## src/rtl/seq_pkg.sv

```systemverilog
`default_nettype none
// ============================================================================
//  Module      : seq_pkg
//  Description : Shared constants for the serial bit-sequence family
//                (pattern transmitter and detectors): state encoding and
//                default sizing of pattern, length and repeat fields.
//  Revision    : 1.0 - initial release
// ============================================================================
package seq_pkg;

    // Default sizing shared by the transmitter and the detector blocks
    localparam int SEQ_PAT_W = 8;
    localparam int SEQ_LEN_W = 4;
    localparam int SEQ_CNT_W = 4;

    // Transmitter state encoding
    localparam logic [1:0] SEQ_IDLE = 2'b00;
    localparam logic [1:0] SEQ_SEND = 2'b01;
    localparam logic [1:0] SEQ_DONE = 2'b10;

endpackage
`default_nettype wire

```

## src/rtl/seq_tx_shifter.sv

```systemverilog
`default_nettype none
// ============================================================================
//  Module      : seq_tx_shifter
//  Description : Captured pattern store for seq_pattern_tx. Holds the
//                pattern and clamped length, tracks the index of the bit
//                currently on the line and selects the bit that should be
//                presented after the next clock edge (MSB-first).
//  Ports       : clk       - system clock
//                reset     - asynchronous active-high reset
//                load_i    - capture pattern_i / len_i this edge
//                adv_i     - step the bit counter this edge
//                pattern_i - pattern word to capture
//                len_i     - requested length (clamped to PAT_W)
//                bit_o     - bit to drive on the line after this edge
//                last_o    - current bit is the last of a pass
//  Revision    : 1.0 - initial release
// ============================================================================
module seq_tx_shifter
    import seq_pkg::*;
#(
    parameter int PAT_W = SEQ_PAT_W,
    parameter int LEN_W = SEQ_LEN_W
) (
    input  logic             clk,
    input  logic             reset,
    input  logic             load_i,
    input  logic             adv_i,
    input  logic [PAT_W-1:0] pattern_i,
    input  logic [LEN_W-1:0] len_i,
    output logic             bit_o,
    output logic             last_o
);

    localparam logic [LEN_W-1:0] C_PAT_LEN = LEN_W'(PAT_W);
    localparam logic [LEN_W-1:0] C_ONE     = LEN_W'(1);

    logic [PAT_W-1:0] pat_q;
    logic [LEN_W-1:0] len_q;
    logic [LEN_W-1:0] cnt_q;
    logic [LEN_W-1:0] cnt_d;
    logic [LEN_W-1:0] len_c;
    logic [LEN_W-1:0] idx;
    logic             last;

    assign len_c  = (len_i > C_PAT_LEN) ? C_PAT_LEN : len_i;
    assign last   = (cnt_q == (len_q - C_ONE));
    assign last_o = last;

    // Counter wraps at the pass boundary so the captured pattern replays.
    assign cnt_d  = last ? '0 : (cnt_q + C_ONE);

    // On a load the first bit comes straight from the inputs so it can be
    // registered onto the line in the same edge that captures the pattern.
    always_comb begin
        idx   = '0;
        bit_o = 1'b0;
        if (load_i) begin
            idx   = len_c - C_ONE;
            bit_o = |(pattern_i & (PAT_W'(1) << idx));
        end else begin
            idx   = len_q - C_ONE - cnt_d;
            bit_o = |(pat_q & (PAT_W'(1) << idx));
        end
    end

    always_ff @(posedge clk or posedge reset) begin
        if (reset) begin
            pat_q <= '0;
            len_q <= '0;
            cnt_q <= '0;
        end else if (load_i) begin
            pat_q <= pattern_i;
            len_q <= len_c;
            cnt_q <= '0;
        end else if (adv_i) begin
            cnt_q <= cnt_d;
        end
    end

endmodule
`default_nettype wire

```

## src/rtl/seq_pattern_tx.sv

```systemverilog
`default_nettype none
// ============================================================================
//  Module      : seq_pattern_tx
//  Description : Serial pattern transmitter. Captures a pattern on start,
//                sends it MSB-first one bit per clock with a valid strobe,
//                repeats it rep extra times back-to-back, then pulses done.
//  Ports       : clk     - system clock, rising edge
//                reset   - asynchronous active-high reset
//                start   - transmit request (IDLE only)
//                pattern - bits to send, bit len-1 first
//                len     - pattern length 1..PAT_W (0 ignored, >PAT_W clamped)
//                rep     - extra passes (total passes = rep+1)
//                abort   - cancel an in-progress transmission
//                x       - serial data bit (0 when not valid)
//                valid   - x carries a pattern bit
//                busy    - transmission in progress
//                done    - one-cycle completion pulse
//  Revision    : 1.0 - initial release
// ============================================================================
module seq_pattern_tx
    import seq_pkg::*;
#(
    parameter int PAT_W = SEQ_PAT_W,
    parameter int LEN_W = SEQ_LEN_W,
    parameter int CNT_W = SEQ_CNT_W
) (
    input  logic             clk,
    input  logic             reset,
    input  logic             start,
    input  logic [PAT_W-1:0] pattern,
    input  logic [LEN_W-1:0] len,
    input  logic [CNT_W-1:0] rep,
    input  logic             abort,
    output logic             x,
    output logic             valid,
    output logic             busy,
    output logic             done
);

    logic [1:0]       state_q;
    logic [1:0]       state_d;
    logic [CNT_W-1:0] pass_q;
    logic [CNT_W-1:0] rep_q;
    logic             x_q,     x_d;
    logic             valid_q, valid_d;
    logic             busy_q,  busy_d;
    logic             done_q,  done_d;

    logic             load;
    logic             sending;
    logic             sh_bit;
    logic             sh_last;
    logic             final_bit;

    assign load      = (state_q == SEQ_IDLE) && start && (len != '0);
    assign sending   = (state_q == SEQ_SEND);
    assign final_bit = sending && sh_last && (pass_q == rep_q);

    seq_tx_shifter #(
        .PAT_W (PAT_W),
        .LEN_W (LEN_W)
    ) u_shifter (
        .clk       (clk),
        .reset     (reset),
        .load_i    (load),
        .adv_i     (sending),
        .pattern_i (pattern),
        .len_i     (len),
        .bit_o     (sh_bit),
        .last_o    (sh_last)
    );

    // Next-state logic
    always_comb begin
        state_d = state_q;
        case (state_q)
            SEQ_IDLE: if (load)           state_d = SEQ_SEND;
            SEQ_SEND: if (abort)          state_d = SEQ_IDLE;
                      else if (final_bit) state_d = SEQ_DONE;
            SEQ_DONE:                     state_d = SEQ_IDLE;
            default:                      state_d = SEQ_IDLE;
        endcase
    end

    // Outputs are decoded from the next state so they appear registered in
    // the same cycle the state they describe becomes current.
    always_comb begin
        valid_d = (state_d == SEQ_SEND);
        busy_d  = (state_d == SEQ_SEND);
        done_d  = (state_d == SEQ_DONE);
        x_d     = valid_d & sh_bit;
    end

    // State, pass counter and output registers
    always_ff @(posedge clk or posedge reset) begin
        if (reset) begin
            state_q <= SEQ_IDLE;
            pass_q  <= '0;
            rep_q   <= '0;
            x_q     <= 1'b0;
            valid_q <= 1'b0;
            busy_q  <= 1'b0;
            done_q  <= 1'b0;
        end else begin
            state_q <= state_d;
            x_q     <= x_d;
            valid_q <= valid_d;
            busy_q  <= busy_d;
            done_q  <= done_d;
            if (load) begin
                rep_q  <= rep;
                pass_q <= '0;
            end else if (sending && sh_last) begin
                pass_q <= pass_q + CNT_W'(1);
            end
        end
    end

    assign x     = x_q;
    assign valid = valid_q;
    assign busy  = busy_q;
    assign done  = done_q;

endmodule
`default_nettype wire
```

## config.mk

```make
export PLATFORM = ihp-sg13g2
export DESIGN_NAME = seq_pattern_tx
export DESIGN_NICKNAME = d
export VERILOG_FILES = /design/src/rtl/seq_pkg.sv /design/src/rtl/seq_tx_shifter.sv /design/src/rtl/seq_pattern_tx.sv
export SDC_FILE = /design/constraint.sdc
export NUM_CORES = 1
export LEC_CHECK = 0
export BUFFER_PORTS_ARGS = -buffer_cell sg13g2_buf_2
export CAP_MARGIN = 40
export CORE_AREA = 17 17 85 115
export DETAILED_ROUTE_END_ITERATION = 7
export DIE_AREA = 0 0 102 132
export PLACE_DENSITY = 0.75
export SYNTH_ARGS = -nofsm -noshare
export SYNTH_HDL_FRONTEND = slang
export SYNTH_SLANG_ARGS = --single-unit
```

## constraint.sdc

```tcl
create_clock -name clk -period 1.2 [get_ports clk]
set_input_delay 0.24 -clock clk [delete_from_list [all_inputs] [get_ports clk]]
set_output_delay 0.24 -clock clk [all_outputs]
set_load 0.01 [all_outputs]
```

==> impl_results.md, run 1 <==
- Outcome: complete, but fails checks
- Failing checks: negative setup slack
- Gr usage total: 6.77%
- Vias in the first global route: 1695
- Global-route wire length before repair: 10.3 mm
- Final setup fails: 8
- RSZ-0062 raised after global routing: yes
- DRC violations left: 0
- Share of cells above drive strength 1: 20.8%
- Via/cell ratio: 5.81
- Place WS: -0.137 ns
- CP Max Fanout: 4
- # diodes: 0
- Post-synth design cell area: 3250 um^2
- Critical path class: flop to flop
- Clk buf depth: 2
- CTS Buf Count: 5
- Row cnt: 25
- Overflow after GRT: 0
- Synth cell types: 30
- Ys Warns: 1
- Synthesized instance count: 206
- Setup slack after layout: -0.0673 ns
- Yosys reg bits: 27
- DP Cell Count: 280
- Mean area per synthesized cell: 15.8 um^2
- Max Cap Violations: 0
- 1st-pass router iterations: 4
- Final ANT Viol Nets: 0
- Clock network latency to the later pin of the worst-skew pair: 0.19 ns
- Starting DRT DRC Count: 113
- Initial antenna violation count: 0
- GPL Wtd Cong: 0.468
- Cell Area, Placed: 3850 um^2
- Fill cells: 349
- Die W: 102 um
- Final wirelength: 6.23 mm
- Max_slew headroom: 90.5%
- Sequential share of the synthesized area: 40.7%
- H-tree Lvls: 2
- Max-fanout violation count: 0
- Worst EP required: 1.28 ns
- Worst VDD drop: 11.4 mV
- Final #Nets: 317
- Port Buffer Count: 23
- Tap cells: 0
- CTS root buffer: buf_4
- Syn-to-layout area delta: 25.9%
- Clock slew at reported path FFs: 0.05 ns
- Core area: 6400 um^2
- Fin. Hold Viols: 0
- Largest net degree at the start of global routing: 9
- Slew of the pin with the lowest slew margin: 0.237 ns
- Element type at the critical path start: flop
- Via count of the routed design: 1730
- Hpwl dp: 5.06 mm
- Pwr Density: 872 nW/um^2
- Worst Setup End Kind: flop
- I/O pin cnt: 24
- Worst hold slack: 0.233 ns
- CTS tree: done
- Worst-case clock skew: 0.00310 ns
- CTS Hold Buffers Added: 0
- Worst hold path class: input pin to flop
- Fin cells: 298
- Fmax: 789 MHz
- DR WL/cell: 20.9 um
- Die Height: 132 um
- Max-slew violations: 0
- Min Tclk post-route: 1.27 ns
- Clk sinks: 27
- WP data arrival: 1.35 ns
- Final worst-path cycle share: 106%
- Non-Filler Cell Area, Final: 4090 um^2
- Leakage: 0.164 uW
- Initial core utilization: 50.8%
- Die ar.: 13500 um^2
- Syn Nets: 226
power by group:
| part | switching (uW) | internal (uW) | total, uW |
|---|---|---|---|
| logic | 736 | 802 | 1540 |
| clock network | 193 | 175 | 368 |
| registers | 136 | 1530 | 1660 |
metal layers:
| metal | track usage (%) | vias to the layer above | wire (um) |
|---|---|---|---|
| Metal3 | 8.36 | 42 | 2110 |
| Metal5 | 0 | - | 9 |
| Metal1 | - | 934 | - |
| Metal2 | 20.4 | 752 | 3890 |
| Metal4 | 0.109 | 2 | 217 |
worst max-delay path, cell delays in order (launching register included):
cell      delay (ns)
dfrbpq_2        0.21
buf_8           0.09
nor3_2          0.12
xnor2_1         0.11
nor3_2          0.15
buf_1           0.11
buf_2           0.08
nand3_1         0.09
xnor2_1         0.10
and2_1          0.10
state kept, by name, indices dropped and copies added (netlist names):
register and cells:
busy 1, rep_q 4, u_shifter.len_q 4, x 1
pass_q 4, u_shifter.pat_q 8, u_shifter.cnt_q 4, done 1
kinds of logic (layout without fill, tap and decap cells):
logic type | count (synthesis) | count (layout) | share of synthesized area (%)
compound gates | 48 | 48 | 15.6
mux | 17 | 17 | 9.49
buf+inv | 19 | 111 | 4.97
flops | 27 | 27 | 40.7
xor+xnor | 18 | 18 | 8.04
simple gates | 77 | 77 | 21.3
cells in the mapped netlist, drive strengths merged:
master  number  area share, %
dfrbpq      27             41
o21ai       21            5.9
mux2        17            9.5
nand2       16            3.6
nor2        14            3.2
and2        13            3.6
buf         12            3.8
a22oi       10            3.3
nor2b       10            2.9
xnor2       10            4.5
xor2         8            3.6
a221oi       7            3.1
inv          7            1.2
a21oi        6            1.7
nor3         5            1.6
a21o         4            1.6
nand2b       4            1.3
nand3        4            1.1
nand3b       3            1.2
nor4         3            1.0
or2          2           0.56
and3         1           0.39
and4         1           0.45
nand4        1           0.33
area by class of cell:
class | count | area, um^2 | area share (%)
clock inverter | 1 | 5.44 | 0.133
sequential | 27 | 1330 | 32.6
multi-input combinational | 160 | 1800 | 44.1
inverter | 7 | 39.9 | 0.975
clock buffer | 7 | 87.1 | 2.13
timing repair buffer | 96 | 824 | 20.1
metrics by stage:
stage | total power [uW] | TNS (ns) | utilization (%)
after CTS | 3540 | -0.363 | 63.7
after detailed placement | 3060 | -0.352 | 60.3
final | 3570 | -0.382 | 64.0
after global placement | 3030 | -0.397 | 60.3
after global routing | 3780 | -1.21 | 64.0
after floorplan | 2610 | -0.0240 | -
path summary, 6_finish.rpt:
path / startpoint / end / slack (ns) / cells past startpoint
setup / recovery: u_shifter.len_q[1] / pass_q[1] / -0.07 / 9
hold / removal: rep[1] / rep_q[1] / 0.23 / 2
setup reg to reg: u_shifter.len_q[1] / pass_q[1] / -0.07 / 9
hold reg to reg: u_shifter.pat_q[3] / u_shifter.pat_q[3] / 0.33 / 1
max in group asynchronous: reset / u_shifter.cnt_q[2] / 0.52 / 3
min in group asynchronous: reset / pass_q[1] / 0.38 / 2
repair_timing:
| action | 4_1_cts | 5_1_grt |
|---|---|---|
| gates resized for setup | 14 | 8 |
| setup buffers | 10 | 0 |
| setup endpoints to repair | 9 | 11 |
| pin swaps | 16 | 8 |
cell usage in the layout, fill, tap and decap left out, drive strengths merged:
cell / count
a22oi: 10
nand2b: 4
mux2: 17
nor4: 3
nand2: 16
nand4: 1
a221oi: 7
nor3: 5
xor2: 8
a21oi: 6
or2: 2
buf: 103
nor2b: 10
o21ai: 21
nor2: 14
a21o: 4
inv: 8
nand3b: 3
and3: 1
and4: 1
dfrbpq: 27
xnor2: 10
and2: 13
nand3: 4
(Power assumes the default switching activity.)
==> run 2, diff against run 1 <==
--- a/config.mk
+++ b/config.mk
@@ -7,10 +7,11 @@
 export LEC_CHECK = 0
 export BUFFER_PORTS_ARGS = -buffer_cell sg13g2_buf_2
 export CAP_MARGIN = 40
-export CORE_AREA = 17 17 85 115
+export CORE_AREA = 17 17 87 117
 export DETAILED_ROUTE_END_ITERATION = 7
-export DIE_AREA = 0 0 102 132
+export DIE_AREA = 0 0 104 134
 export PLACE_DENSITY = 0.75
 export SYNTH_ARGS = -nofsm -noshare
 export SYNTH_HDL_FRONTEND = slang
+export SYNTH_HIERARCHICAL = 1
 export SYNTH_SLANG_ARGS = --single-unit
==> run 2 against run 1 <==
The run still ends with negative setup slack unresolved. Wire length is 19% higher. Register-to-register slack worse by 0.18 ns. Non-clock buffer count is 6 higher. Worst hold slack better by 0.0032 ns. Synthesized area is 5.6% higher. Sequential share of layout area is 2.0 points lower. Core utilization is 2.1 points higher. Synthesized cell count is 9.2% higher. Flip-flop and latch count stayed put. Critical endpoint is now pass_q[3]. Largest cell class unchanged. Largest power group is now combinational cells.
==> impl_results.md, run 2 <==
- Reg2reg start: u_shifter/len_q[1]
- Worst VDD drop: 14.4 mV
- Fin. Hold Viols: 0
- Largest family of logic cells by synthesized area: simple AND/OR/NAND/NOR gates
- Max Cap Violations: 0
- Port Buffer Count: 23
- Die Height: 134 um
- Tap cells: 0
- Critical path class: flop to flop
- H-tree Lvls: 2
- Worst hold path class: input pin to flop
- Worst-case clock skew: 0.00193 ns
- Post-synth design cell area: 3430 um^2
- Starting DRT DRC Count: 181
- Slew of the pin with the lowest slew margin: 0.315 ns
- Ys Warns: 4
- Worst hold slack: 0.236 ns
- Via/cell ratio: 6.26
- CP Max Fanout: 5
- Final ANT Viol Nets: 0
- Global-route wire length before repair: 11.2 mm
- DR WL/cell: 22.9 um
- CTS root buffer: buf_4
- Via count of the routed design: 2015
- Hpwl dp: 5.62 mm
- Most common cell after layout, fill and taps aside: buf_1
- I/O pin cnt: 24
- Setup slack after layout: -0.246 ns
- Leakage: 0.165 uW
- Clk sinks: 27
- Worst reg2reg path depth: 11
- Clk buf depth: 2
- CTS Buf Count: 5
- Initial antenna violation count: 0
- 1st-pass router iterations: 4
- Mean area per synthesized cell: 15.3 um^2
- RSZ-0062 raised after global routing: yes
- Max-fanout violation count: 0
- Predominant post-synthesis flop cell: dfrbpq_1
- Initial core utilization: 52.2%
- Flop2flop setup slack: -0.25 ns
- Reg-to-reg endpoint: pass_q[3]
- TNS Setup: -1.32 ns
- Final worst-path cycle share: 120%
- Largest register FFs: 8
- Mux contribution to synthesized area: 10.0%
- Crit path to: pass_q[3]
- Most frequent cell after synthesis: dfrbpq_1
- Share of cells above drive strength 1: 21.1%
- Post-synth top area share: 38.5%
- Commonest cells in the netlist: dfrbpq_1, inv_1, mux2_1
- Max-slew violations: 0
- Worst EP required: 1.28 ns
- CTS tree: done
- Power after layout: 3660 uW
- DRC violations left: 0
- Pwr Density: 843 nW/um^2
- Commonest non-fill, non-tap cells in the layout: buf_1, buf_2, dfrbpq_1
- Fmax: 692 MHz
- WP data arrival: 1.53 ns
- Overflow after GRT: 0
- Worst Setup End Kind: flop
- Failing checks: negative setup slack
- Final #Nets: 343
- Final setup fails: 8
- Area leader, netlist: dfrbpq_1
- Yosys reg bits: 27
- Syn-to-layout area delta: 26.5%
- Synth cell types: 30
- Top reg by flops: u_shifter/pat_q
- Min Tclk post-route: 1.45 ns
- Vias in the first global route: 1926
- Outcome: complete, but fails checks
- Die ar.: 13900 um^2
- Die W: 104 um
- Max_slew headroom: 87.4%
- Row cnt: 25
- GPL Wtd Cong: 0.483
- # diodes: 0
- Post-synthesis compound-gate area fraction: 13.9%
- Sequential share of the synthesized area: 38.5%
- Worst setup path start: u_shifter/len_q[1]
- Xor and xnor area share after synthesis: 6.34%
- Final wirelength: 7.39 mm
- Post-synthesis simple-gate area fraction: 24.2%
- Syn Nets: 245
- Core area: 6580 um^2
- Final Util: 66.1%
- Largest net degree at the start of global routing: 9
- Gr usage total: 7.25%
- Synth top area cells: dfrbpq_1, mux2_1, nor2b_1, xnor2_1, a22oi_1
- Synthesized instance count: 225
- Clock slew at reported path FFs: 0.05 ns
- Element type at the critical path start: flop
- Clock network latency to the later pin of the worst-skew pair: 0.20 ns
==> run 2: area by class of cell <==
type	count	area (um^2)
Fill cell	333	2230
Inverter	20	114
Sequential cell	27	1330
Clock buffer	5	72.6
Multi-Input combinational cell	167	1940
Clock inverter	1	5.44
Timing Repair Buffer	102	880
==> run 2: where the power goes <==
part           switching (uW)  internal [uW]
registers                 134           1500
logic                     846            840
clock network             185            157
==> run 2: timing repair <==
action	CTS	global route
pin swaps	13	16
hold buffers	0	0
setup buffers	5	7
setup endpoints to repair	7	19
gates resized for setup	14	14
==> run 2: cells by family (layout without fill, tap and decap cells) <==
logic type                Yosys count  count (layout)
muxes                              19              19
buffers and inverters              31             128
AOI/OAI and AO/OA                  44              44
xor gates and xnor gates           15              15
DFF                                27              27
and+or+nand+nor                    89              89
==> run 2: metal layers <==
metal / global-route usage (%) / routed length [um]
Metal5: 0 / 0
Metal2: 21.3 / 4080
Metal4: 0.105 / 655
Metal3: 9.21 / 2650
==> run 2: how the worst min path moves through the flow <==
stage                       startpoint                 end  slack [ns]  depth (start not counted)
finish                          rep[0]            rep_q[0]        0.24                          2
global route                    rep[0]            rep_q[0]        0.23                          2
CTS                             rep[3]            rep_q[3]        0.23                          2
detailed placement  u_shifter/pat_q[1]  u_shifter/pat_q[1]        0.32                          1
global placement    u_shifter/pat_q[1]  u_shifter/pat_q[1]        0.31                          1
floorplan           u_shifter/pat_q[1]  u_shifter/pat_q[1]        0.30                          1
==> run 2: stage by stage <==
| step | instance area (um^2) | worst slack (ns) | instances |
|---|---|---|---|
| 2_1_floorplan | 3460 | -0.279 | 225 |
| 3_3_place_gp | 4090 | -0.283 | 308 |
| 3_5_place_dp | 4090 | -0.306 | 308 |
| 4_1_cts | 4270 | -0.222 | 319 |
| 5_1_grt | 4350 | -0.338 | 322 |
| 6_report | 4350 | -0.246 | 322 |
==> run 2: critical path, cell delays in order, from the launching register on <==
cell and delay (ns):
dfrbpq_2 0.21, buf_1 0.08, xor2_1 0.11, nor4_2 0.13, a21o_1 0.13, nand2_2 0.10
inv_2 0.05, nand3b_1 0.09, buf_4 0.11, nor4_2 0.14, xnor2_1 0.13, nor2_1 0.05
==> run 3, diff against run 2 <==
--- a/config.mk
+++ b/config.mk
@@ -7,10 +7,12 @@
 export LEC_CHECK = 0
 export BUFFER_PORTS_ARGS = -buffer_cell sg13g2_buf_2
 export CAP_MARGIN = 40
-export CORE_AREA = 17 17 87 117
+export CELL_PAD_IN_SITES_DETAIL_PLACEMENT = 0
+export CELL_PAD_IN_SITES_GLOBAL_PLACEMENT = 1
+export CORE_AREA = 17 17 95 128
 export DETAILED_ROUTE_END_ITERATION = 7
-export DIE_AREA = 0 0 104 134
-export PLACE_DENSITY = 0.75
+export DIE_AREA = 0 0 112 145
+export PLACE_DENSITY = 0.76
 export SYNTH_ARGS = -nofsm -noshare
 export SYNTH_HDL_FRONTEND = slang
 export SYNTH_HIERARCHICAL = 1
==> constraint.sdc (replaced) <==
create_clock -name clk -period 1.3 [get_ports clk]
set_input_delay 0.26 -clock clk [delete_from_list [all_inputs] [get_ports clk]]
set_output_delay 0.26 -clock clk [all_outputs]
set_load 0.01 [all_outputs]
==> run 3 against run 2 <==
The run still ends with negative setup slack unresolved. Die area up 17%. First-iteration DRC count up 27%. Clock skew up 0.0038 ns. Worst hold slack better by 0.0091 ns. Via count down 4.7%. Combinational power down 12%. Power down 9.5%. Sequential power down 8%. Global-route usage down 0.77 points.
==> impl_results.md, run 3 (synthesized netlist as in run 2, its figures left out) <==
- Multi-input logic area: 1920 um^2
- CTS root buffer: buf_4
- Crit-path slowest cell: dfrbpq_2
- Initial core utilization: 42.0%
- Setup slack after layout: -0.174 ns
- H-tree Lvls: 2
- Clock slew at reported path FFs: 0.05 ns
- Top reg by flops: u_shifter/pat_q
- Gr usage total: 6.48%
- Max-fanout violation count: 0
- Crit path largest cell delay: 0.21 ns
- Worst reg2reg path depth: 11
- Tap cells: 0
- DR WL/cell: 23.1 um
- Final worst-path cycle share: 113%
- Flop2flop setup slack: -0.17 ns
- Worst hold path class: input pin to flop
- Outcome: complete, but fails checks
- Share of cells above drive strength 1: 19.9%
- Failing checks: negative setup slack
- Crit path to: x
- Commonest non-fill, non-tap cells in the layout: buf_1, buf_2, dfrbpq_1
- Clock network latency to the later pin of the worst-skew pair: 0.20 ns
- # diodes: 0
- Reg2reg start: u_shifter/len_q[2]
- Final Util: 51.8%
- Die Height: 145 um
- CTS Hold Buffers Added: 0
- Final wirelength: 7.30 mm
- Fmax: 678 MHz
- DRC violations left: 0
- Die ar.: 16200 um^2
- WP data arrival: 1.55 ns
- Via count of the routed design: 1921
- Max_slew headroom: 90.5%
- Initial antenna violation count: 0
- RSZ-0062 raised after global routing: yes
- Syn-to-layout area delta: 23.5%
- Final setup fails: 7
- Via/cell ratio: 6.08
- CTS Buf Count: 5
- Core area: 8180 um^2
- Clk sinks: 27
- Sequential Area: 1330 um^2
- Worst Setup End Kind: flop
- Hpwl dp: 5.86 mm
- I/O pin cnt: 24
- Port Buffer Count: 23
- Worst hold slack: 0.245 ns
- Fill cells: 488
- Clk buf depth: 2
- Pwr Density: 782 nW/um^2
- 1st-pass router iterations: 4
- CP Max Fanout: 4
- CTS tree: done
- Worst-case clock skew: 0.00572 ns
- Worst EP required: 1.38 ns
- Min Tclk post-route: 1.47 ns
- Element type at the critical path start: flop
- CP cell instances: xor2_1, mux2_1, a21o_1, buf_1, buf_1, a221oi_1, o21ai_1, a221oi_1, nor3_2, inv_1, nor3_2
- Critical path class: flop to flop
- GPL Wtd Cong: 0.531
- Worst setup path start: u_shifter/len_q[2]
- Starting DRT DRC Count: 230
- Vias in the first global route: 1878
- Largest register FFs: 8
- Non-Filler Cell Area, Final: 4240 um^2
- Slew of the pin with the lowest slew margin: 0.239 ns
- Cell Area, Placed: 3990 um^2
- Max-slew violations: 0
- Fin. Hold Viols: 0
- Final #Nets: 337
- Final ANT Viol Nets: 0
- Most common cell after layout, fill and taps aside: buf_1
- Reg-to-reg endpoint: x
- Global-route wire length before repair: 11.8 mm
- Worst VDD drop: 6.41 mV
- Die W: 112 um
- Power after layout: 3310 uW
- Largest net degree at the start of global routing: 9
- Max Cap Violations: 0
- Leakage: 0.265 uW
- Row cnt: 28
- Overflow after GRT: 0
run 3: cell count changes in the layout (fill, tap and decap cells not counted), sizes merged:
cell,change
buf,-6
run 3: layout make-up:
type / instances / share of cell area (%)
inverter: 20 / 2.70
multi-input combinational: 167 / 45.2
clock inverter: 1 / 0.128
timing repair buffer: 96 / 19.0
sequential: 27 / 31.3
clock buffer: 5 / 1.71
run 3: what timing repair did:
item,CTS,global route
hold endpoints to repair,0,0
gates resized for setup,12,7
endpoints found under the setup margin,7,18
pin swaps,7,8
setup buffers,8,6
run 3: metal layers:
metal	wire, um	global-route usage (%)	up-vias
Metal1	-	-	992
Metal2	4200	18.8	853
Metal3	2550	8.00	76
Metal4	551	0.342	0
Metal5	0	0	-
run 3: worst max-delay path: cells and delay by family, from the launching register on:
family / cells / cell delay (ns)
xor+xnor: 1 / 0.16
simple gates: 2 / 0.09
compound gates: 4 / 0.50
mux: 1 / 0.20
buf+inv: 3 / 0.18
flops: 1 / 0.21
run 3: through the flow:
stage	TNS [ns]	setup slack [ns]	std cells
after global placement	-1.29	-0.181	297
after floorplan	-1.07	-0.190	225
after detailed placement	-1.50	-0.183	297
after CTS	-0.624	-0.136	311
final	-0.888	-0.174	316
after global routing	-1.57	-0.238	316
run 3: worst min path at each step:
| stage | start | endpoint | cells after the start |
|---|---|---|---|
| after floorplan | u_shifter/pat_q[1] | u_shifter/pat_q[1] | 1 |
| after global placement | u_shifter/pat_q[1] | u_shifter/pat_q[1] | 1 |
| after detailed placement | rep_q[0] | rep_q[0] | 1 |
| after CTS | abort | done | 3 |
| after global routing | rep[3] | rep_q[3] | 2 |
| final | abort | done | 3 |
run 3: power breakdown:
| part | internal (uW) | switching (uW) |
|---|---|---|
| clock network | 145 | 180 |
| registers | 1380 | 117 |
| logic | 729 | 760 |
| total | 2260 | 1060 |
